`src/rtl/shift_unit_seq.sv`:
```
// shift_unit_seq
// Multi-cycle shift/rotate unit. An accepted request is worked off in steps of
// up to STEP positions per clock, so the shifter only needs to move 0..STEP
// places per cycle regardless of WIDTH.
//
// Ports
//   clk        rising-edge clock
//   rst        synchronous active-high reset
//   start      request, sampled only while busy=0
//   in         operand, latched on acceptance
//   s          shift amount 0..WIDTH-1, latched on acceptance
//   mode       00 LSR, 01 LSL, 10 ASR, 11 ROR, latched on acceptance
//   out        result register (the working data register itself)
//   cout       last bit shifted or rotated out
//   busy       high whenever the FSM is not idle
//   done       one-cycle pulse when the result is ready
//   dbg_state  current FSM state encoding (0 IDLE, 1 SHIFT, 2 DONE)
//
// Handshake: a request is taken on a rising edge where start=1 and busy=0.
// Requests seen while busy=1 are dropped. The result is valid during the
// single cycle where done=1 and is held afterwards until the next acceptance.
module shift_unit_seq #(
  parameter int WIDTH = 4,
  parameter int STEP  = 1
) (
  input  logic                       clk,
  input  logic                       rst,
  input  logic                       start,
  input  logic [WIDTH-1:0]           in,
  input  logic [$clog2(WIDTH)-1:0]   s,
  input  logic [1:0]                 mode,
  output logic [WIDTH-1:0]           out,
  output logic                       cout,
  output logic                       busy,
  output logic                       done,
  output logic [1:0]                 dbg_state
);

  localparam int SW = $clog2(WIDTH);
  localparam logic [SW-1:0] STEP_K = SW'(STEP);

  localparam logic [1:0] MODE_LSR = 2'b00;
  localparam logic [1:0] MODE_LSL = 2'b01;
  localparam logic [1:0] MODE_ASR = 2'b10;
  localparam logic [1:0] MODE_ROR = 2'b11;

  typedef enum logic [1:0] {
    ST_IDLE  = 2'd0,
    ST_SHIFT = 2'd1,
    ST_DONE  = 2'd2
  } state_t;

  state_t           state_q, state_d;
  logic [WIDTH-1:0] data_q, data_d;
  logic [SW-1:0]    rem_q, rem_d;
  logic [1:0]       mode_q, mode_d;
  logic             cout_q, cout_d;

  // Per-step shifter: moves the data register by k = min(STEP, rem) places.
  logic [SW-1:0]    step_k;
  logic [SW-1:0]    step_km1;
  logic [SW:0]      step_wk;     // WIDTH - k, one bit wider so WIDTH fits
  logic [WIDTH-1:0] step_data;
  logic             step_bit;

  always_comb begin
    step_k    = (rem_q > STEP_K) ? STEP_K : rem_q;
    step_km1  = step_k - 1'b1;
    step_wk   = (SW+1)'(WIDTH) - {1'b0, step_k};
    step_data = data_q;
    step_bit  = 1'b0;
    // Index values are only meaningful when k >= 1, which is the only case
    // where the result is used.
    case (mode_q)
      MODE_LSR: begin
        step_data = data_q >> step_k;
        step_bit  = data_q[step_km1];
      end
      MODE_LSL: begin
        step_data = data_q << step_k;
        step_bit  = data_q[step_wk[SW-1:0]];
      end
      MODE_ASR: begin
        step_data = $unsigned($signed(data_q) >>> step_k);
        step_bit  = data_q[step_km1];
      end
      MODE_ROR: begin
        step_data = (data_q >> step_k) | (data_q << step_wk);
        step_bit  = data_q[step_km1];
      end
      default: begin
        step_data = data_q;
        step_bit  = 1'b0;
      end
    endcase
  end

  always_comb begin
    state_d = state_q;
    data_d  = data_q;
    rem_d   = rem_q;
    mode_d  = mode_q;
    cout_d  = cout_q;
    case (state_q)
      ST_IDLE: begin
        if (start) begin
          data_d  = in;
          rem_d   = s;
          mode_d  = mode;
          cout_d  = 1'b0;
          state_d = ST_SHIFT;
        end
      end
      ST_SHIFT: begin
        if (rem_q == '0) begin
          state_d = ST_DONE;
        end else begin
          data_d = step_data;
          cout_d = step_bit;
          rem_d  = rem_q - step_k;
        end
      end
      ST_DONE: begin
        state_d = ST_IDLE;
      end
      default: begin
        state_d = ST_IDLE;
      end
    endcase
  end

  always_ff @(posedge clk) begin
    if (rst) begin
      state_q <= ST_IDLE;
      data_q  <= '0;
      rem_q   <= '0;
      mode_q  <= MODE_LSR;
      cout_q  <= 1'b0;
    end else begin
      state_q <= state_d;
      data_q  <= data_d;
      rem_q   <= rem_d;
      mode_q  <= mode_d;
      cout_q  <= cout_d;
    end
  end

  assign out       = data_q;
  assign cout      = cout_q;
  assign busy      = (state_q != ST_IDLE);
  assign done      = (state_q == ST_DONE);
  assign dbg_state = state_q;

endmodule

```
`config.mk`:
```
export PLATFORM = asap7
export DESIGN_NAME = shift_unit_seq
export DESIGN_NICKNAME = d
export VERILOG_FILES = /design/src/rtl/shift_unit_seq.sv
export SDC_FILE = /design/constraint.sdc
export NUM_CORES = 1
export LEC_CHECK = 0
export BUFFER_PORTS_ARGS = -buffer_cell BUFx2_ASAP7_75t_R
export CAP_MARGIN = 20
export CORE_ASPECT_RATIO = 0.8
export CORE_MARGIN = 2.5
export CORE_UTILIZATION = 45
export CORNER = BC
export CTS_BUF_LIST = BUFx8_ASAP7_75t_R BUFx16f_ASAP7_75t_R
export CTS_CLUSTER_SIZE = 24
export DETAILED_ROUTE_END_ITERATION = 16
export PLACE_DENSITY = 0.77
export SLEW_MARGIN = 20
export SYNTH_ARGS = -nofsm -noshare
export SYNTH_HDL_FRONTEND = slang
export SYNTH_SLANG_ARGS = --single-unit
```
`constraint.sdc`:
```
# times in ps, capacitances in fF
create_clock -name clk -period 180 [get_ports clk]
set_clock_uncertainty 20 [all_clocks]
set_input_delay 18 -clock clk [delete_from_list [all_inputs] [get_ports clk]]
set_output_delay 18 -clock clk [all_outputs]
set_load 1 [all_outputs]
```
`asap7_excerpts/config.mk`:
```
# Some lines of asap7/config.mk
# The design's config.mk overrides what is set with ?=.
export DONT_USE_CELLS          = *x1p*_ASAP7* *xp*_ASAP7*
export DONT_USE_CELLS          += SDF* ICG*
export IO_PLACER_H             ?= M4
export IO_PLACER_V             ?= M5
export PLACE_DENSITY ?= 0.60
export MIN_ROUTING_LAYER       ?= M2
export MIN_CLK_ROUTING_LAYER   ?= M4
export MAX_ROUTING_LAYER       ?= M7
```
`asap7_excerpts/tech.lef`:
```
# Some lines of asap7/lef/asap7_tech_1x_201209.lef
LAYER M1
  TYPE ROUTING ;
  DIRECTION VERTICAL ;
  PITCH 0.036 ;
  WIDTH 0.018 ;
END M1
LAYER M2
  TYPE ROUTING ;
  DIRECTION HORIZONTAL ;
  WIDTH 0.018 ;
  PITCH 0.045 0.036 ;
END M2
LAYER M3
  TYPE ROUTING ;
  DIRECTION VERTICAL ;
  PITCH 0.036 ;
  WIDTH 0.018 ;
END M3
LAYER M4
  TYPE ROUTING ;
  DIRECTION HORIZONTAL ;
  PITCH 0.048 ;
  WIDTH 0.024 ;
END M4
LAYER M5
  TYPE ROUTING ;
  DIRECTION VERTICAL ;
  PITCH 0.048 ;
  WIDTH 0.024 ;
END M5
LAYER M6
  TYPE ROUTING ;
  DIRECTION HORIZONTAL ;
  PITCH 0.064 ;
  WIDTH 0.032 ;
END M6
LAYER M7
  TYPE ROUTING ;
  DIRECTION VERTICAL ;
  PITCH 0.064 ;
  WIDTH 0.032 ;
  TYPE ROUTING ;
  DIRECTION VERTICAL ;
END M7
# Some lines of asap7/lef/asap7sc7p5t_28_R_1x_220121a.lef
SITE asap7sc7p5t
  CLASS CORE ;
  SIZE 0.054 BY 0.270 ;
END asap7sc7p5t
```
`asap7_excerpts/setRC.tcl`:
```
# Some lines of asap7/setRC.tcl
# kohm/um and fF/um, for estimates until the routed wires are extracted.
set_layer_rc -layer M2 -resistance 4.62311E-02 -capacitance 1.84542E-01
set_layer_rc -layer M3 -resistance 3.63251E-02 -capacitance 1.53955E-01
set_layer_rc -layer M4 -resistance 2.03083E-02 -capacitance 1.89434E-01
set_layer_rc -layer M5 -resistance 1.93005E-02 -capacitance 1.71593E-01
set_layer_rc -layer M6 -resistance 1.18619E-02 -capacitance 1.76146E-01
set_layer_rc -layer M7 -resistance 1.25311E-02 -capacitance 1.47030E-01
set_wire_rc -signal -resistance 3.23151E-02 -capacitance 1.73323E-01
set_wire_rc -clock -resistance 5.13971E-02 -capacitance 1.44549E-01
```
`asap7_excerpts/cells.lib`:
```
/* Parts of the Liberty data used for synthesis and timing (excerpt, values as in the source).
   Cells: for some kinds of gate, the type with the most instances after synthesis. Some cells of
   the worst setup path after layout are included. Delay tables are given for some arcs of that
   path, cut to the rows and columns near its slews and loads. The other tables are samples, cut to
   their first index points. Units and nominal conditions, the same in each file, are given once.
   Other cells, attributes and tables are omitted. */
/* asap7/lib/NLDM/asap7sc7p5t_AO_RVT_FF_nldm_211120.lib.gz */
library (asap7sc7p5t_AO_RVT_FF_nldm_211120) {
  delay_model : table_lookup;
  capacitive_load_unit (1,ff);
  leakage_power_unit : "1pW";
  time_unit : "1ps";
  voltage_unit : "1V";
  nom_temperature : 0;
  nom_voltage : 0.77;
  operating_conditions (PVT_0P77V_0C) {
    process : 1;
    temperature : 0;
    voltage : 0.77;
  }
  lu_table_template (delay_template_7x7_x1) {
    variable_1 : input_net_transition;
    variable_2 : total_output_net_capacitance;
  }
  cell (AO21x1_ASAP7_75t_R) {
    area : 0.08748;
    leakage_power () {
      value : 82.0151;
    }
    pin (Y) {
      direction : output;
      function : "(A1 * A2) + (B)";
    }
    pin (A1) {
      direction : input;
      capacitance : 0.620008;
    }
    pin (A2) {
      direction : input;
      capacitance : 0.634173;
    }
    pin (B) {
      direction : input;
      capacitance : 0.634463;
    }
  }
  cell (AOI211x1_ASAP7_75t_R) {
    area : 0.17496;
    pin (Y) {
      direction : output;
      function : "(!A1 * !B * !C) + (!A2 * !B * !C)";
      timing () {
        related_pin : "A2";
        timing_sense : negative_unate;
        timing_type : combinational;
        cell_fall (delay_template_7x7_x1) {
          index_1 ("20, 40");
          index_2 ("1.44, 2.88, 5.76");
          values ( \
            "18.989, 24.9554, 36.5249", \
            "24.2984, 31.0471, 42.5583" \
          );
        }
      }
    }
    pin (A1) {
      direction : input;
      capacitance : 0.91577;
    }
    pin (A2) {
      direction : input;
      capacitance : 0.997;
    }
    pin (B) {
      direction : input;
      capacitance : 0.975073;
    }
    pin (C) {
      direction : input;
      capacitance : 1.05968;
    }
  }
}
/* asap7/lib/NLDM/asap7sc7p5t_INVBUF_RVT_FF_nldm_220122.lib.gz */
library (asap7sc7p5t_INVBUF_RVT_FF_nldm_211120) {
  lu_table_template (delay_template_7x7_x1) {
    variable_1 : input_net_transition;
    variable_2 : total_output_net_capacitance;
  }
  cell (INVx1_ASAP7_75t_R) {
    area : 0.04374;
    leakage_power () {
      value : 32.6162;
    }
    pin (Y) {
      direction : output;
      function : "!A";
    }
    pin (A) {
      direction : input;
      capacitance : 0.683716;
    }
  }
  cell (INVx5_ASAP7_75t_R) {
    area : 0.10206;
    pin (Y) {
      direction : output;
      function : "!A";
      timing () {
        related_pin : "A";
        timing_sense : negative_unate;
        timing_type : combinational;
        cell_rise (delay_template_7x7_x1) {
          index_1 ("10, 20, 40");
          index_2 ("2.88, 5.76");
          values ( \
            "5.95016, 7.91316", \
            "7.76345, 10.3755", \
            "10.2751, 13.7184" \
          );
        }
      }
    }
    pin (A) {
      direction : input;
      capacitance : 3.22842;
    }
  }
}
/* asap7/lib/NLDM/asap7sc7p5t_OA_RVT_FF_nldm_211120.lib.gz */
library (asap7sc7p5t_OA_RVT_FF_nldm_211120) {
  cell (OA21x2_ASAP7_75t_R) {
    area : 0.10206;
    leakage_power () {
      value : 118.393;
    }
    pin (Y) {
      direction : output;
      function : "(A1 * B) + (A2 * B)";
    }
    pin (A1) {
      direction : input;
      capacitance : 0.618357;
    }
    pin (A2) {
      direction : input;
      capacitance : 0.64849;
    }
    pin (B) {
      direction : input;
      capacitance : 0.636321;
    }
  }
}
/* asap7/lib/NLDM/asap7sc7p5t_SIMPLE_RVT_FF_nldm_211120.lib.gz */
library (asap7sc7p5t_SIMPLE_RVT_FF_nldm_250407) {
  lu_table_template (delay_template_7x7) {
    variable_1 : input_net_transition;
    variable_2 : total_output_net_capacitance;
  }
  cell (AND2x2_ASAP7_75t_R) {
    area : 0.08748;
    pin (Y) {
      direction : output;
      function : "(A * B)";
      timing () {
        related_pin : "A";
        timing_sense : positive_unate;
        timing_type : combinational;
        cell_rise (delay_template_7x7) {
          index_1 ("10, 20, 40");
          index_2 ("5.76, 11.52");
          values ( \
            "22.4705, 30.3905", \
            "24.2429, 32.1739", \
            "26.8813, 34.9042" \
          );
        }
      }
    }
    pin (A) {
      direction : input;
      capacitance : 0.565527;
    }
    pin (B) {
      direction : input;
      capacitance : 0.577011;
    }
  }
  cell (NAND2x1_ASAP7_75t_R) {
    area : 0.08748;
    cell_leakage_power : 73.0228;
    leakage_power () {
      value : 73.0228;
    }
    pin (Y) {
      direction : output;
      function : "(!A) + (!B)";
    }
    pin (A) {
      direction : input;
      capacitance : 1.07898;
    }
    pin (B) {
      direction : input;
      capacitance : 1.08055;
    }
  }
}
/* asap7/lib/NLDM/asap7sc7p5t_SEQ_RVT_FF_nldm_220123.lib */
library (asap7sc7p5t_SEQ_RVT_FF_nldm_220123) {
  lu_table_template (delay_template_7x7) {
    variable_1 : input_net_transition;
    variable_2 : total_output_net_capacitance;
  }
  power_lut_template (passive_power_template_7x1) {
    variable_1 : input_transition_time;
  }
  cell (DFFHQNx1_ASAP7_75t_R) {
    area : 0.2916;
    leakage_power () {
      value : 150.698;
    }
    pin (QN) {
      direction : output;
      function : "IQN";
    }
    pin (CLK) {
      direction : input;
      capacitance : 0.52201;
      internal_power () {
        when : "(!D * !QN)";
        fall_power (passive_power_template_7x1) {
          index_1 ("5, 10, 20");
          values ( \
            "0.729938, 0.724046, 0.718802" \
          );
        }
      }
    }
    pin (D) {
      direction : input;
      capacitance : 0.62135;
    }
    ff (IQN,IQNN) {
      clocked_on : "CLK";
      next_state : "!D";
    }
  }
  cell (DFFHQNx2_ASAP7_75t_R) {
    area : 0.30618;
    pin (QN) {
      direction : output;
      function : "IQN";
      timing () {
        related_pin : "CLK";
        timing_sense : non_unate;
        timing_type : rising_edge;
        cell_fall (delay_template_7x7) {
          index_1 ("5, 10");
          index_2 ("1.44, 2.88, 5.76, 11.52");
          values ( \
            "39.9083, 43.9944, 50.5164, 60.307", \
            "41.4538, 45.5373, 52.0612, 61.8517" \
          );
        }
      }
    }
    pin (CLK) {
      direction : input;
      capacitance : 0.521959;
    }
    pin (D) {
      direction : input;
      capacitance : 0.621553;
    }
    ff (IQN,IQNN) {
      clocked_on : "CLK";
      next_state : "!D";
    }
  }
}
```
**Word-level counts from Yosys, hierarchy flattened**

Cells that the tools add are included.
W data, S select, Z words.

- Bitwise operators: 1
- Shift-type cells: 4
- Magnitude comparators: 3
- Equal/unequal tests: 8
- Muxes and demuxes: 19
- Add/subtract/negate cells: 3
- Reduce and logical (&&, ||, !) cells: 9

Operator list:

| cell | count |
|---|---|
| $pmux W4 S4 | 1 |
| $mux W2 | 5 |
| $mux W4 | 2 |
| $pmux W2 S2 | 2 |
| $pmux W4 S2 | 1 |
| $eq A2 B2 Y1 const B | 3 |
| $logic_not A2 Y1 | 3 |
| $lt A2 B3 Y1 const B | 2 |
| $ne A2 B2 Y1 const B | 3 |
| $bmux W1 S2 | 2 |
| $eq A2 B1 Y1 const B | 2 |
| $mux W1 | 4 |
| $or A4 B4 Y4 | 1 |
| $pmux W1 S2 | 2 |
| $reduce_and A2 Y1 | 2 |
| $reduce_bool A2 Y1 | 2 |
| $shl A4 B2 Y4 | 1 |
| $shl A4 B3 Y4 | 1 |
| $shr A4 B2 Y4 | 1 |
| $sshr A4 B2 Y4 | 1 |
| $reduce_and A3 Y1 | 1 |
| $reduce_or A3 Y1 | 1 |
| $sub A3 B2 Y3 const A | 1 |
| $gt A2 B1 Y1 const B | 1 |
| other kinds (2) | 2 |

- Register bits after elaboration: 11
- Input bits: 11
- Word-level logic and storage cells: 52
- Output and inout port bits: 9

**Longest topological paths before layout**

- Depth in word-level cells: 8
- Depth in mapped cells: 7
- Mapped depth without buffers: 5

**Worst setup path after synthesis**

No wires, ideal clock.

- Path type: reg-to-reg
- From: register state_q[0], in the netlist dbg_state[0]
- To: register cout_q, in the netlist cout
- Setup time: 15.3 ps
- Cell stages (with the launch flop): 7
- Slack: -3.9 ps
- Period minus slack after synthesis: 183.9 ps
- Arrival: 148.6 ps
- Data required time: 144.7 ps
- Buffers on the path: 1
- Path through: DFFHQNx1 INVx5 OA211x2 OA21x2 BUFx6f OA21x2 AO32x2

- Word-level cells in the longest chain between the ends: 3
- Elaborated cells on any way between the ends: 7

Ends and longest elaborated chain:

| what | RTL line | text |
|---|---|---|
| start: declaration | 53 | `state_t state_q, state_d;` |
| start signal: assignment | 140 | `state_q <= state_d;` |
| $eq A2 B1 Y1 / $logic_not A2 Y1 (equally long branches) | 104 | `case (state_q)` |
| $ne A2 B2 Y1 (no source line) / $reduce_bool A2 Y1 (equally long branches) | - |  |
| $reduce_and A3 Y1 (no source line) | - |  |
| end signal: assignment | 144 | `cout_q <= cout_d;` |
| end: declaration | 57 | `logic cout_q, cout_d;` |

Several ways; a longest one is shown, not always the timed one.
A chain may end at the register's enable or synchronous reset.

**Worst setup path after layout**

Same ends and word-level chain as after synthesis.

**The excerpt's cells in the synthesized netlist**

Instances and area:

| cell type | count | area (µm²) |
|---|---|---|
| DFFHQNx1 | 11 | 3.208 |
| INVx1 | 10 | 0.437 |
| AO21x1 | 9 | 0.787 |
| NAND2x1 | 9 | 0.787 |
| OA21x2 | 7 | 0.714 |
| AND2x2 | 4 | 0.350 |
| AOI211x1 | 2 | 0.350 |
| INVx5 | 1 | 0.102 |
| types not in the excerpt (16) | 29 | 3.120 |
| all cells | 82 | 9.856 |

**Slew, load and delay along the final worst setup path**

Loads are pin plus wire capacitance. Wire resistance can move a delay away from a plain table lookup.

- Path type: reg-to-reg
- Launch clock arrival: 31.9 ps

Arc by arc:

| cell type | arc | edge in and out | wire delay to the input (ps) | input slew (ps) | output load (fF) | arc delay (ps) |
|---|---|---|---|---|---|---|
| DFFHQNx2 | CLK to QN | rise to fall | 0.0 | 8.7 | 5.37 | 50.6 |
| INVx5 | A to Y | fall to rise | 0.3 | 28.4 | 4.60 | 10.4 |
| AND2x2 | A to Y | rise to rise | 0.2 | 13.1 | 8.19 | 25.7 |
| AOI211x1 | A2 to Y | rise to fall | 0.9 | 30.2 | 3.04 | 28.6 |
| AO32x2 | B1 to Y | fall to fall | 0.4 | 39.3 | 0.74 | 34.4 |

- Arrival: 183.5 ps
- Data required time: 189.0 ps
- Slack: 5.5 ps

==> metrics <==
dominant cells by area after synthesis=DFFHQNx1 33%, AO21x1 8.0%, NAND2x1 8.0%, OA21x2 7.2%, AO32x1 4.7%; CTS root buffer=BUFx8; gpl congestion=between 0.4 and 0.5; Max-cap violations=0; Wirelength per Cell=between 1.5 and 2 um; setup TNS=0 ps; R2R setup slack=~5.5 ps; wirelength, routed=227 um; largest net degree at the start of global routing=10; status=finished, violations left; worst reg2reg path endpoint=cout; share of layout cells above drive strength 1=between 50 and 60%; Leak=8.302 nW; IO Pins=20; sequential fraction of the synthesis area=roughly 33%; Finished Layout Cells=143; post-synthesis adder-cell area fraction=about 1.3%; Clock transition at path regs=roughly 8.8 ps; Worst Path Required=~190 ps; die width=just over 10 um; Overflow after GRT=0; xor/xnor share of the synthesized area=0%; starting DRC count in detailed routing=12; fin nets=127; fin crit period=roughly 170 ps; Initial Utilization=just over 50%; Antenna Cells=0; hold path start=mode[0]; Placed Instances=between 100 and 150; final setup fails=0; Synth Register Bits=11; Antenna Nets Post-Route=0; clock tree buffer depth=2; pre-CTS setup slack=between 1.5 and 2 ps; Area Growth Syn to Fin=35.21%; hold-critical path endpoint=mode_q[0]; most common cell after layout, fill and taps aside=BUFx2; pwr dens=between 20000 and 25000 nW/um^2; TritonCTS clock tree=built; hpwl dp=~190 um; Worst VDD drop=between 10000 and 15000 uV; Final Cycle Share=between 90% and 100%; PortBufs=19; number of remaining DRC errors=0; largest family of logic cells by synthesized area=compound AO/OA/AOI/OAI gates; Max Slew Vio Count=0; Post-Syn Area=9.856 um^2; Synth Flop Type=DFFHQNx1; DR vias/cell=~5.9; FP Rows=14; CTS buffer count=3; worst-path fanout max=9; reg-to-reg startpoint=dbg_state[0]; asr flop ratio synth=0%; Reg2Reg Depth=4; Placeable Area=approximately 20 um^2; vias=848; RSZ-0062 raised after global routing=false; most frequent cells in the layout=28 x BUFx2, 11 x INVx1, 10 x DFFHQNx1; vias in the first global route=around 760; Die Y=9.186 um; YS warnings=1; top cell type's share of synthesized area=32.54%; Clock Latency Late Sink=between 30 and 40 ps; Hold Path Class=in -> reg; CP Launch Type=register; PnR worst setup slack=around 5.5 ps; syn nets=93; Avg Cell Area, Syn=between 0.1 and 0.15 um^2; Slew @ Worst Pin=48.47 ps; Worst Path Class, Setup=reg -> reg; distinct cell type count after synthesis=24; Worst Setup End Kind=register; Die ar.=between 90 and 100 um^2; DR pass1 iterations=2; FMAX=5732 MHz; worst hold slack=-0.08594 ps; area share of and/or/nand/nor cells after synthesis=21.30%; Worst slew margin=84.85%; cell count after synthesis=82; Sink Count=11; post-synthesis compound-gate area fraction=between 30% and 40%; GR Util All Layers=approximately 3%; PostCTS Resize Cnt=0; Worst Path Arrival=between 150 and 200 ps; biggest area consumer among synthesized cells=DFFHQNx1; CTS H-tree lvls=1; final hold viol count=1; first-pass GRT wire length=approximately 360 um; Cells on Worst Hold Path=4; power consumption=between 300 and 400 uW; failing checks=hold timing
-- through the flow --
stage | util (%) | hold WS, ps | instance area [um^2]
floorplan | - | -5.680 | 9.871
global route | 68.01 | 0.9251 | 13.33
CTS | 68.01 | 0.1799 | 13.33
detailed placement | 61.76 | 11.24 | 12.10
global placement | 61.76 | 11.74 | 12.10
finish | 68.01 | -0.08594 | 13.33
-- critical path, stage by stage (launching register included) --
cell and delay, ps:
DFFHQNx2 51, INVx5 10, AND2x2 26, AOI211x1 29, AO32x2 34
-- logic make-up (layout without fill, tap and decap cells) --
family                   count (synthesis)  count (layout)
AO/OA/AOI/OAI                           29              29
adder cells (fa/ha/maj)                  1               1
buffers and inverters                   18              51
flip-flops                              11              11
AND/OR/NAND/NOR                         23              23
-- state kept, by name, indices dropped and copies added, names as in the netlist --
register and count:
cout 1, dbg_state 2, mode_q 2, out 4, rem_q 2
-- routing by layer --
layer  routed length (um)  share of wire (%)  GRT usage, %
M6                      0                  0             0
M5                      7                3.1        0.9366
M3                    105                 46         5.248
M2                     78                 34         5.983
M7                      0                  0             0
M4                     34                 15         2.879
-- final cells by class --
class                   count  area, um^2
flip-flops and latches     11       3.222
multi-input cells          53       5.468
fillers                   105       6.269
repair buffers             35       2.654
clock buffers               3      0.5249
inverters                  12      0.5978
clock inverters             1     0.04374
well taps                  28      0.8165
-- worst max path at each step --
| stage | startpoint | endpoint | slack [ps] | cells after the start |
|---|---|---|---|---|
| floorplan | dbg_state[0] | cout | 0.08 | 6 |
| global placement | dbg_state[0] | cout | 6 | 4 |
| detailed placement | dbg_state[0] | cout | 2 | 4 |
| CTS | dbg_state[0] | cout | 6 | 4 |
| global route | dbg_state[0] | cout | 0.04 | 4 |
| finish | dbg_state[0] | cout | 6 | 4 |
-- timing repair --
item / CTS / global route
setup buffers: 0 / 0
hold endpoints to repair: 9 / 0
hold buffers: 9 / 0
-- synthesized netlist by cell type, types with 2 or more instances --
cell type and instances:
AND2x2 4, AND3x1 4, AO21x1 9, AO221x1 3
AO32x1 4, AOI211x1 2, BUFx2 2, BUFx3 2
DFFHQNx1 11, INVx1 10, NAND2x1 9, NOR2x1 2
OA211x2 3, OA21x2 7
-- report_power, final --
group / total (mW) / switching, mW / internal [mW] / leakage (nW)
sequential: 0.121 / 0.0129 / 0.108 / 1.83
combinational: 0.0993 / 0.0444 / 0.0549 / 6.00
clock: 0.111 / 0.0348 / 0.0765 / 0.473
total: 0.331 / 0.0921 / 0.239 / 8.30
(Power assumes the default switching activity.)
